[src/rtl/id_exe_forward_stage.sv]
// ID->EXE pipeline register with load-use / RAW hazard detection, bubble insertion,
// EXE operand forwarding muxes and a saturating stall-cycle counter.
module id_exe_forward_stage #(
   parameter int unsigned DATA_W = 32,
   parameter int unsigned REG_W  = 5,
   parameter int unsigned CMD_W  = 4,
   parameter int unsigned CNT_W  = 16
) (
   input  logic              clk,
   input  logic              rst,
   input  logic              fwd_en,
   input  logic              flush,
   input  logic [REG_W-1:0]  id_src1,
   input  logic [REG_W-1:0]  id_src2,
   input  logic              id_two_src,
   input  logic [REG_W-1:0]  id_dest,
   input  logic [DATA_W-1:0] id_val1,
   input  logic [DATA_W-1:0] id_val2,
   input  logic [DATA_W-1:0] id_st_val,
   input  logic [CMD_W-1:0]  id_cmd,
   input  logic              id_mem_r_en,
   input  logic              id_mem_w_en,
   input  logic              id_wb_en,
   input  logic              mem_wb_en,
   input  logic [REG_W-1:0]  mem_dest,
   input  logic [1:0]        sel_a,
   input  logic [1:0]        sel_b,
   input  logic [1:0]        sel_st,
   input  logic [DATA_W-1:0] mem_alu_res,
   input  logic [DATA_W-1:0] wb_value,
   output logic              hazard_stall,
   output logic [REG_W-1:0]  exe_src1,
   output logic [REG_W-1:0]  exe_src2,
   output logic [REG_W-1:0]  exe_dest,
   output logic [CMD_W-1:0]  exe_cmd,
   output logic              exe_mem_r_en,
   output logic              exe_mem_w_en,
   output logic              exe_wb_en,
   output logic [DATA_W-1:0] exe_alu_a,
   output logic [DATA_W-1:0] exe_alu_b,
   output logic [DATA_W-1:0] exe_st_val,
   output logic [CNT_W-1:0]  stall_count
);

   logic [REG_W-1:0]  src1_q, src1_d, src2_q, src2_d, dest_q, dest_d;
   logic [CMD_W-1:0]  cmd_q, cmd_d;
   logic              mem_r_en_q, mem_r_en_d, mem_w_en_q, mem_w_en_d;
   logic              wb_en_q, wb_en_d, two_src_q, two_src_d;
   logic [DATA_W-1:0] val1_q, val1_d, val2_q, val2_d, st_val_q, st_val_d;
   logic [CNT_W-1:0]  cnt_q, cnt_d;
   logic              raw_exe, raw_mem, stall;

   // A source matches a destination only for nonzero indices; src2 only when read.
   function automatic logic id_reads(input logic [REG_W-1:0] d,
                                     input logic [REG_W-1:0] s1,
                                     input logic [REG_W-1:0] s2,
                                     input logic             two);
      return ((s1 != '0) && (s1 == d)) || (two && (s2 != '0) && (s2 == d));
   endfunction

   function automatic logic [DATA_W-1:0] fwd_mux(input logic [1:0]        sel,
                                                 input logic              en,
                                                 input logic [DATA_W-1:0] reg_val,
                                                 input logic [DATA_W-1:0] mem_val,
                                                 input logic [DATA_W-1:0] wb_val);
      logic [DATA_W-1:0] res;
      res = reg_val;
      if (en) begin
         unique case (sel)
            2'b01:   res = mem_val;
            2'b10:   res = wb_val;
            default: res = reg_val;
         endcase
      end
      return res;
   endfunction

   always_comb begin
      raw_exe = wb_en_q & id_reads(dest_q, id_src1, id_src2, id_two_src);
      raw_mem = mem_wb_en & id_reads(mem_dest, id_src1, id_src2, id_two_src);
      stall   = fwd_en ? (mem_r_en_q & raw_exe) : (raw_exe | raw_mem);
      hazard_stall = stall & ~flush;
   end

   always_comb begin
      src1_d     = '0;
      src2_d     = '0;
      dest_d     = '0;
      cmd_d      = '0;
      mem_r_en_d = 1'b0;
      mem_w_en_d = 1'b0;
      wb_en_d    = 1'b0;
      two_src_d  = 1'b0;
      val1_d     = '0;
      val2_d     = '0;
      st_val_d   = '0;
      if (!(flush || hazard_stall)) begin
         src1_d     = id_src1;
         src2_d     = id_two_src ? id_src2 : '0;
         dest_d     = id_dest;
         cmd_d      = id_cmd;
         mem_r_en_d = id_mem_r_en;
         mem_w_en_d = id_mem_w_en;
         wb_en_d    = id_wb_en;
         two_src_d  = id_two_src;
         val1_d     = id_val1;
         val2_d     = id_val2;
         st_val_d   = id_st_val;
      end
      cnt_d = cnt_q;
      if (hazard_stall && (cnt_q != '1)) begin
         cnt_d = cnt_q + CNT_W'(1);
      end
   end

   always_ff @(posedge clk) begin
      if (rst) begin
         src1_q     <= '0;
         src2_q     <= '0;
         dest_q     <= '0;
         cmd_q      <= '0;
         mem_r_en_q <= 1'b0;
         mem_w_en_q <= 1'b0;
         wb_en_q    <= 1'b0;
         two_src_q  <= 1'b0;
         val1_q     <= '0;
         val2_q     <= '0;
         st_val_q   <= '0;
         cnt_q      <= '0;
      end else begin
         src1_q     <= src1_d;
         src2_q     <= src2_d;
         dest_q     <= dest_d;
         cmd_q      <= cmd_d;
         mem_r_en_q <= mem_r_en_d;
         mem_w_en_q <= mem_w_en_d;
         wb_en_q    <= wb_en_d;
         two_src_q  <= two_src_d;
         val1_q     <= val1_d;
         val2_q     <= val2_d;
         st_val_q   <= st_val_d;
         cnt_q      <= cnt_d;
      end
   end

   always_comb begin
      exe_src1     = src1_q;
      exe_src2     = src2_q;
      exe_dest     = dest_q;
      exe_cmd      = cmd_q;
      exe_mem_r_en = mem_r_en_q;
      exe_mem_w_en = mem_w_en_q;
      exe_wb_en    = wb_en_q;
      stall_count  = cnt_q;
      exe_alu_a    = fwd_mux(sel_a, fwd_en, val1_q, mem_alu_res, wb_value);
      // Operand B is an immediate unless the instruction actually reads src2.
      exe_alu_b    = two_src_q ? fwd_mux(sel_b, fwd_en, val2_q, mem_alu_res, wb_value)
                               : val2_q;
      exe_st_val   = fwd_mux(sel_st, fwd_en, st_val_q, mem_alu_res, wb_value);
   end

endmodule

[config.mk]
export PLATFORM = asap7
export DESIGN_NAME = id_exe_forward_stage
export DESIGN_NICKNAME = d
export VERILOG_FILES = /design/src/rtl/id_exe_forward_stage.sv
export SDC_FILE = /design/constraint.sdc
export NUM_CORES = 1
export LEC_CHECK = 0
export BUFFER_PORTS_ARGS = -buffer_cell BUFx3_ASAP7_75t_R
export CAP_MARGIN = 20
export CELL_PAD_IN_SITES_DETAIL_PLACEMENT = 0
export CELL_PAD_IN_SITES_GLOBAL_PLACEMENT = 1
export CORE_MARGIN = 1.2
export CORE_UTILIZATION = 39
export CORNER = TC
export DETAILED_ROUTE_END_ITERATION = 10
export PLACE_DENSITY = 0.86
export SYNTH_ARGS = -nofsm -noshare
export SYNTH_HDL_FRONTEND = slang
export SYNTH_SLANG_ARGS = --single-unit
export TNS_END_PERCENT = 10
[constraint.sdc]
# times in ps, capacitances in fF
create_clock -name clk -period 440 [get_ports clk]
set_clock_uncertainty 15 [all_clocks]
set_input_delay 88 -clock clk [delete_from_list [all_inputs] [get_ports clk]]
set_output_delay 88 -clock clk [all_outputs]
set_load 5 [all_outputs]
# After elaboration in Yosys (flattened, before gate mapping)
# Cells that the tools add are included.
[totals] in_bits=199 word_cells=52 reg_bits=135
[classes] addsub=1 n_bitwise=7 n_reduce_logical=13 n_eq_ne=11 mux=8
[ops] operator="$pmux W32 S2" count=3
[ops] operator="$mux W32" count=4
[ops] operator="$eq A5 B5 Y1" count=4
[ops] operator="$add A16 B1 Y16 const B" count=1
[ops] operator="$ne A16 B16 Y1 const B" count=1
[ops] operator="$reduce_bool A5 Y1" count=2
[ops] operator="$eq A2 B1 Y1 const B" count=3
[ops] operator="$eq A2 B2 Y1 const B" count=3
[ops] operator="$logic_and A1 B1 Y1" count=6
[ops] operator="$and A1 B1 Y1" count=4
[ops] operator="$logic_or A1 B1 Y1" count=3
[ops] operator="$reduce_or A3 Y1" count=1
[ops] operator="$not A1 Y1" count=2
[ops] operator="$reduce_or A2 Y1" count=1
[ops] operator="$mux W1" count=1
[ops] operator="$or A1 B1 Y1" count=1

# Longest topological paths before layout
# Gate-level depths: netlist (run 1).
[logic_depth] word_depth=10 ltp_mapped=8

# Worst setup path before layout (run 1)
# No wires, ideal clock.
[synth_path] path_kind="input -> output" from="input port fwd_en" to="output port exe_alu_b[22]" t_arrival_ps=291.2 stages=7 required_ps=337.0 path_buffers=3 setup_slack_ps=45.8 cell_sequence="BUFx2 AND2x2 OA21x2 BUFx2 BUFx2 NOR2x1 AO221x1"
[synth_between] elab_chain_cells=2
[synth_lines] element="start: declaration" line_no="11" rtl="input logic fwd_en,"
[synth_lines] element="$mux W32" line_no="68" rtl="if (en) begin"
[synth_lines] element="$mux W32" line_no="157" rtl="exe_alu_b = two_src_q ? fwd_mux(sel_b, fwd_en, val2_q, mem_alu_res, wb_value)"
[synth_lines] element="end: declaration" line_no="40" rtl="output logic [DATA_W-1:0] exe_alu_b,"
# No other way between the ends.

# Final worst setup path (run 1)
[layout_path] from="register dest_q[4] (netlist: exe_dest[4])" to="output port hazard_stall"
[layout_between] elab_chain_cells=7
[layout_lines] element="start: declaration" line_no="45" rtl="logic [REG_W-1:0] src1_q, src1_d, src2_q, src2_d, dest_q, dest_d;"
[layout_lines] element="start signal: assignment" line_no="133" rtl="dest_q <= dest_d;"
[layout_lines] element="$eq A5 B5 Y1" line_no="58" rtl="return ((s1 != '0) && (s1 == d)) || (two && (s2 != '0) && (s2 == d));"
[layout_lines] element="$logic_and A1 B1 Y1" line_no="58"
[layout_lines] element="$logic_or A1 B1 Y1 *" line_no="58"
[layout_lines] element="$and A1 B1 Y1 *" line_no="79" rtl="raw_exe = wb_en_q & id_reads(dest_q, id_src1, id_src2, id_two_src);"
[layout_lines] element="$or A1 B1 Y1 / $and A1 B1 Y1 (equally long branches)" line_no="81" rtl="stall = fwd_en ? (mem_r_en_q & raw_exe) : (raw_exe | raw_mem);"
[layout_lines] element="$mux W1 *" line_no="81"
[layout_lines] element="$and A1 B1 Y1 *" line_no="82" rtl="hazard_stall = stall & ~flush;"
[layout_lines] element="end: declaration" line_no="31" rtl="output logic hazard_stall,"
# Mark *: on every way between the ends. The rest lies on a longest branch, timed or not.

==> metrics.txt, run 1 <==
final hold vios=0; CP max stage delay=64 ps; # resized after CTS=0; first-pass GRT wire length=4940 µm; core area=286 µm²; status=complete, no violations; Yosys reg bits=between 100 and 150; clock transition at the registers of the reported paths=17 ps; crit-path max FO=4; Initial Util=40.1%; Tcrit/Tclk final=95.6%; cell area after synthesis=114 µm²; post-synth top area cell=DFFHQNx1; Hold Crit Class=in -> reg; Final setup viols=0; largest net degree at the start of global routing=78; routability cong.=between 0.5 and 0.6; synthesized instance count=866; die width=19.5 µm; die area=381 µm²; pwr dens=6740 nW/µm²; drt first pass iters=6; max-cap violations=0; Final Max Tran Viols=0; Crit. End Element=primary output; top cells by area, synth=DFFHQNx1, AO22x1, AND2x4; setup_tns=0 ps; RSZ-0062 raised after global routing=false; TritonCTS Sinks=135; Startpoint Class=register; Via density=~7; syn avg cell area=0.132 µm²; Rel. slew slack=about three fifths; routed length on M3=1460 µm; IO Pins=334; Top Family by Delay on Critical Path=flip-flops; Worst IR Drop VDD=0.00272 V; nets=1429; grt total ovfl=0; diode count=0; routed wire length=between 3000 and 4000 µm; post-synth top area share=approximately 34%; H-tree depth=4; Synth Net Count=between 1000 and 1500; M2 Routed Length=1210 µm; share of layout cells above drive strength 1=47.3%; fmax=between 2000 and 2500 MHz; antenna-violating nets left=0; Bufs and invs on worst path=2; fin crit period=approximately 420 ps; Crit path required time=337 ps; yosys warns=1; crit path DAT=318 ps; Netlist cell types=35; slowest CP cell=DFFHQNx1; placed wire-length estimate=approximately 2500 µm; sequential share of the synthesized area=about 34%; clock network latency to the later pin of the worst-skew pair=86 ps; GRT Total Usage=10.5%; critical path class=reg -> out; FFs w/ async S/R, synth=0%; row count=62; CTS Buffer Depth=2; post-layout util=53.3%; number of DRC markers in iteration 0=242; TritonCTS clock tree=done; Total Power=1.03 mW; Die Height=19.5 µm; vias in the first global route=8805; Worst Tran Pin Value=130 ps; routed len/inst=2.48 µm; total CTS buffers=17; Top FF cell, synth=DFFHQNx1; worst path cell trace=XOR2x2 -> AND5x1 -> AO22x2 -> AOI22x1 -> INVx2 -> BUFx3; area grow syn2layout=33.1%; routed via count=9423; M4 Wirelength=457 µm; Root Buffer=BUFx4; P_leak=146 nW; IO buf count=333; # DRC=0
## path summary, 6_finish.rpt
path	from	to	slack (ps)	depth (start not counted)
setup / recovery	exe_dest[4]	hazard_stall	19	6
hold / removal	id_val1[26]	val1_q[26]	5	2
setup reg to reg	exe_dest[4]	st_val_q[21]	55	7
hold reg to reg	stall_count[15]	stall_count[14]	47	1
## worst register-to-register path, stage delays in order (launching register included)
cell and delay [ps]:
DFFHQNx1 64, XOR2x2 41, AND5x1 41, AO22x2 25
AO32x1 27, AOI211x1 35, BUFx24 48, AND2x4 82
## report_power, final
part | switching, mW | internal [mW] | leakage [nW]
registers | 0.00621 | 0.377 | 30.1
clock network | 0.167 | 0.229 | 8.07
logic | 0.120 | 0.127 | 108
total | 0.294 | 0.733 | 146
## sequential cells by signal, summed over array words and instances (netlist names)
register,flops
st_val_q,32
exe_src2,5
exe_dest,5
val1_q,32
stall_count,16
exe_mem_w_en,1
exe_mem_r_en,1
val2_q,32
exe_wb_en,1
exe_cmd,4
two_src_q,1
exe_src1,5
## placed cells by master (no fill, tap or decap), types with 19 or more instances in the layout
cell type  Yosys  final
BUFx3          3    350
AO221x1       63     63
AND2x2        19     19
NOR2x1        70     70
BUFx2         46     52
AO22x1       127    127
AND3x1        29     29
INVx1        176    176
DFFHQNx1     135    135
AND2x4       100    100
## synthesized netlist by cell type, drive strengths merged, types with 2 or more instances
| master | n |
|---|---|
| DFFHQN | 135 |
| AOI211 | 2 |
| AOI21 | 2 |
| XOR2 | 10 |
| AND3 | 31 |
| OR3 | 4 |
| AND5 | 3 |
| INV | 177 |
| OAI21 | 3 |
| AO22 | 129 |
| AND2 | 119 |
| XNOR2 | 10 |
| OA21 | 3 |
| BUF | 62 |
| AO221 | 63 |
| AO21 | 13 |
| OR4 | 8 |
| NOR2 | 70 |
| NAND2 | 11 |
| AND4 | 4 |
## routing by layer
metal  track usage [%]  share of wire, %
M7                   0                 0
M5                5.14               7.5
M2                21.5                36
M4                5.93                13
M6                   0                 0
M3                19.2                43
## repair_timing
item,in CTS,in global routing
hold endpoints to repair,1,50
setup buffers,1,0
setup endpoints to repair,2,0
hold buffers,1,50
## through the flow
stage                     instance area (µm²)  hold WS (ps)  std cells  setup slack [ps]
after floorplan                           114          43.6        866              45.8
after global placement                    143          46.8       1283              33.0
after detailed placement                  143          47.1       1283              33.2
after CTS                                 149          1.33       1317              16.0
after global routing                      152        0.0170       1367              6.90
final                                     152          5.46       1367              19.5
## logic make-up (layout without fill, tap and decap cells)
kind of cell	count (synthesis)	count (layout)	share of synthesized area (%)
flip-flops	135	135	34.4
XOR/XNOR	20	20	2.80
AO/OA/AOI/OAI	219	219	25.4
AND/OR/NAND/NOR	253	253	24.8
buffers and inverters	239	616	12.7
## layout make-up
cell class,count,area (µm²)
Clock buffer,21,4.52
Clock inverter,11,1.02
Fill cell,1463,133
Inverter,177,7.76
Multi-Input combinational cell,492,60.6
Sequential cell,135,39.4
Tap cell,124,3.62
Timing Repair Buffer,407,35.5
Power figures use the tool's default switching activity.
==> run 2, diff against run 1 <==
--- a/config.mk
+++ b/config.mk
@@ -13,7 +13,8 @@
 export CORE_UTILIZATION = 39
 export CORNER = TC
 export DETAILED_ROUTE_END_ITERATION = 10
-export PLACE_DENSITY = 0.86
+export PLACE_DENSITY = 0.93
+export SLEW_MARGIN = 20
 export SYNTH_ARGS = -nofsm -noshare
 export SYNTH_HDL_FRONTEND = slang
 export SYNTH_SLANG_ARGS = --single-unit
==> constraint.sdc (replaced) <==
# times in ps, capacitances in fF
create_clock -name clk -period 410 [get_ports clk]
set_clock_uncertainty 15 [all_clocks]
set_input_delay 82 -clock clk [delete_from_list [all_inputs] [get_ports clk]]
set_output_delay 82 -clock clk [all_outputs]
set_load 5 [all_outputs]
==> run 2 against run 1 <==
Clock power grew 28%. Sequential share of layout area shrank 1.4 points. The flow now finishes with violations (setup timing). Final area grew 5.8%. Die area unchanged. Cell count grew 5.6%.
==> metrics.txt, run 2 (synthesis gave the netlist of run 1 again) <==
P_leak=156 nW; largest registers=st_val_q: 32 flops, val1_q: 32 flops, val2_q: 32 flops; TritonCTS Sinks=about 140; largest net degree at the start of global routing=42; pwr dens=around 7400 nW/µm²; Filler cells=approximately 1300; Final setup viols=31; Worst IR Drop VDD=between 0.003 and 0.004 V; final hold vios=0; Worst Tran Pin Value=117 ps; TritonCTS clock tree=done; first-pass GRT wire length=5170 µm; clock transition at the registers of the reported paths=16 ps; commonest cells after routing, fill and taps aside=BUFx3, INVx1, DFFHQNx1; Rel. slew slack=63.3%; routed via count=9848; Final Max Tran Viols=0; Power Internal=just under 0.9 mW; Bufs and invs on worst path=3; routability cong.=between 0.5 and 0.6; worst path cell trace=INVx1 -> AND2x2 -> OA21x2 -> BUFx10 -> NOR2x1 -> AO221x1 -> BUFx3; RSZ-0062 raised after global routing=true; die area=around 380 µm²; IO Pins=334; switching fraction of total power=27.6%; Setup WS post-layout=-6.47 ps; drt first pass iters=4; share of layout cells above drive strength 1=50.5%; placed inst area=144 µm²; row count=62; fin crit period=416 ps; Via density=6.82; Total Power=1.20 mW; number of DRC markers in iteration 0=291; sequential power share=between 30% and 40%; Die Height=19.5 µm; area grow syn2layout=40.8%; GRT Total Usage=10.9%; H-tree depth=4; Initial Util=40.1%; vias in the first global route=9329; antenna-violating nets left=0; crit-path max FO=13; FF/Latch Area=39.4 µm²; CP max stage delay=54 ps; routed wire length=around 3600 µm; clock share of power=between 40% and 50%; Root Buffer=BUFx4; IO buf count=333; NetSw=about 0.33 mW; slowest CP cell=DFFHQNx1; Crit. End Element=primary output; fmax=~2400 MHz; diode count=0; violated checks=setup timing; Tcrit/Tclk final=102%; critical path class=reg -> out; footprint of the multi-input gates=60.7 µm²; nets=approximately 1500; max-cap violations=0; Startpoint Class=register; Hold Crit Class=in -> reg; placed wire-length estimate=about 2600 µm; most common cell after layout, fill and taps aside=BUFx3; Logic pwr share=23.5%; clock network latency to the later pin of the worst-skew pair=approximately 90 ps; total CTS buffers=17; die width=19.5 µm; status=finished, violations left; CTS Buffer Depth=2; Top Family by Delay on Critical Path=buffers and inverters; core area=286 µm²; design area=161 µm²; # DRC=0; grt total ovfl=0; crit path DAT=319 ps; Crit path required time=313 ps; routed len/inst=between 2 and 2.5 µm
run 2: metrics by stage:
| stage | utilization [%] | setup TNS [ps] | setup WS, ps | std cells | hold WS, ps |
|---|---|---|---|---|---|
| floorplan | - | 0 | 27.8 | 866 | 43.6 |
| global placement | 50.4 | 0 | 20.7 | 1289 | 46.1 |
| detailed placement | 50.4 | 0 | 16.7 | 1289 | 47.9 |
| CTS | 56.1 | -33.3 | -4.33 | 1436 | 0.944 |
| global route | 56.4 | -500 | -20.1 | 1444 | 7.80 |
| finish | 56.4 | -110 | -6.47 | 1444 | 12.0 |
run 2: area by class of cell:
class	instances	share of cell area, %
Multi-Input combinational cell	492	37.7
Clock buffer	24	3.62
Inverter	177	4.81
Sequential cell	135	24.4
Tap cell	124	2.24
Clock inverter	8	1.20
Timing Repair Buffer	484	26.0
run 2: path summary, 6_finish.rpt:
check / startpoint / to / slack [ps] / cells past startpoint
max reg2reg: exe_dest[4] / st_val_q[1] / 56 / 8
min reg2reg: stall_count[15] / stall_count[14] / 47 / 1
min: rst / stall_count[14] / 12 / 3
max: two_src_q / exe_alu_b[30] / -6 / 7
run 2: power by group through the flow:
| stage | sequential [mW] | combinational (mW) | clock (mW) |
|---|---|---|---|
| floorplan | 0.423 | 0.157 | 0 |
| global placement | 0.423 | 0.259 | 0 |
| detailed placement | 0.424 | 0.260 | 0 |
| CTS | 0.411 | 0.280 | 0.509 |
| global route | 0.411 | 0.292 | 0.523 |
| finish | 0.411 | 0.282 | 0.507 |
run 2: worst register-to-register path, stage delays in order, from the launching register on:
cell	delay (ps)
DFFHQNx1	63
XOR2x2	39
AND5x1	41
AO22x2	25
AO32x1	28
AOI211x1	29
BUFx10	41
BUFx6f	33
AND2x4	31
run 2: repair_timing:
item	CTS	global route
setup endpoints to repair	27	32
gates resized for setup	7	3
hold buffers	113	7
endpoints found under the hold margin	113	11
pin swaps	1	1
setup buffers	1	0
cloned	1	1
run 2: per-layer routing:
metal / up-vias / track usage, % / wire length [µm]
M2: 5026 / 21.5 / 1190
M3: 809 / 21.7 / 1670
M1: 3805 / - / -
M5: 0 / 4.28 / 217
M6: 0 / 0 / 0
M7: - / 0 / 0
M4: 208 / 5.72 / 480
==> run 3, diff against run 2 <==
--- a/config.mk
+++ b/config.mk
@@ -14,6 +14,7 @@
 export CORNER = TC
 export DETAILED_ROUTE_END_ITERATION = 10
 export PLACE_DENSITY = 0.93
+export SETUP_SLACK_MARGIN = 2.0
 export SLEW_MARGIN = 20
 export SYNTH_ARGS = -nofsm -noshare
 export SYNTH_HDL_FRONTEND = slang
==> run 3 against run 2 <==
The flow still finishes with violations (setup timing). Non-clock buffer count stayed put. Hold slack better by 0.79 ps. Cell count stayed put. Register-to-register slack hardly changed. Setup slack better by 2.5 ps. First-iteration DRC count is 1.0% lower. Combinational power hardly changed. Via count is 0.20% lower. Routed wire length hardly changed. Flip-flop and latch count stayed put. Utilization stayed put. Critical path type unchanged. Critical endpoint unchanged. Highest routed layer unchanged.
==> metrics.txt, run 3 (synthesis gave the netlist of run 1 again) <==
status=finished, violations left; violated checks=setup timing; first-pass GRT wire length=5170 µm; Tcrit/Tclk final=101%; crit path DAT=317 ps; area grow syn2layout=40.8%; Worst IR Drop VDD=0.00324 V; Setup WS post-layout=-3.99 ps; diode count=0; M2 Use GR=21.5%; GRT Total Usage=10.9%; IO buf count=333; Root Buffer=BUFx4; antenna-violating nets left=0; Worst Tran Pin Value=117 ps; Final Max Tran Viols=0; Initial Util=approximately 40%; fmax=2420 MHz; Cells after DPL=1289; reg2reg start=exe_dest[2]; grt total ovfl=0; most common cell after layout, fill and taps aside=BUFx3; Crit. Startpoint=two_src_q; Crit. End Element=primary output; clock transition at the registers of the reported paths=16 ps; routability cong.=0.559; Hold Crit Depth=3; vias in the first global route=9329; Die Height=19.5 µm; Final setup viols=21; total CTS buffers=17; largest registers=st_val_q: 32 flops, val1_q: 32 flops, val2_q: 32 flops; final hold vios=0; nets=1506; Crit path required time=between 300 and 400 ps; row count=62; TritonCTS Sinks=135; IO Pins=334; post-layout util=56.4%; Startpoint Class=register; clock network latency to the later pin of the worst-skew pair=87 ps; number of DRC markers in iteration 0=between 200 and 300; crit-path max FO=13; M4 global-route usage=5.72%; Final Hold Slack=12.8 ps; P_leak=156 nW; routed len/inst=2.46 µm; Rel. slew slack=between 60% and 70%; # DRC=0; max-cap violations=0; H-tree depth=4; largest net degree at the start of global routing=42; TritonCTS clock tree=done; Reg2Reg Depth=8; die area=381 µm²; Hold Crit Class=in -> reg; Via density=6.81; placed wire-length estimate=2570 µm; pwr dens=7440 nW/µm²; core area=286 µm²; fin crit period=414 ps; commonest cells after routing, fill and taps aside=BUFx3, INVx1, DFFHQNx1; CTS Buffer Depth=2; busiest grt layer=M3; routed wire length=3550 µm; critical path class=reg -> out; final std cells w/o fill=1444; die width=19.5 µm; share of layout cells above drive strength 1=50.5%; hold_sp=rst; drt first pass iters=5; GR Layer Usage M3=21.7%; RSZ-0062 raised after global routing=true; routed via count=~10000
[run 3: cell counts in the layout (fill, tap and decap cells not counted)]
Identical to the previous run, type by type.
[run 3: per-layer routing]
| metal | part of all wire, % | wire length, µm |
|---|---|---|
| M2 | 33 | 1180 |
| M3 | 47 | 1670 |
| M4 | 14 | 490 |
| M5 | 6.1 | 218 |
| M6 | 0 | 0 |
| M7 | 0 | 0 |
[run 3: final timing paths]
kind | to | slack (ps)
worst max-delay path | exe_alu_b[30] | -4
worst min-delay path | stall_count[14] | 13
worst max register to register | st_val_q[1] | 57
worst min register to register | stall_count[14] | 47
[run 3: layout make-up]
cell class	count	area, µm²
well taps	124	3.62
repair buffers	484	42.0
multi-input cells	492	60.7
flip-flops and latches	135	39.4
clock inverters	8	1.94
inverters	177	7.76
fillers	1342	124
clock buffers	24	5.83
[run 3: critical path: stages (launching register included)]
cell and delay [ps]:
DFFHQNx1 54, INVx1 15, AND2x2 24, OA21x2 33, BUFx10 33, NOR2x1 12
AO221x1 32, BUFx3 25
[run 3: where the power goes]
part,switching [mW],internal (mW)
sequential,0.00678,0.404
combinational,0.135,0.147
clock,0.189,0.318
[run 3: repair_timing]
| item | 4_1_cts | 5_1_grt |
|---|---|---|
| resized for setup | 7 | 3 |
| cloned | 1 | 1 |
| setup endpoints to repair | 27 | 32 |
| hold endpoints to repair | 113 | 11 |
| setup buffers | 1 | 0 |
| pin swaps | 1 | 1 |
| hold buffers | 113 | 7 |
[run 3: stage by stage]
step	power (mW)	area, µm²	worst slack [ps]	TNS [ps]
global route	1.23	161	-20.1	-500
CTS	1.20	160	-4.33	-33.3
finish	1.20	161	-3.99	-44.8
floorplan	0.579	114	27.8	0
global placement	0.682	144	20.7	0
detailed placement	0.683	144	16.7	0
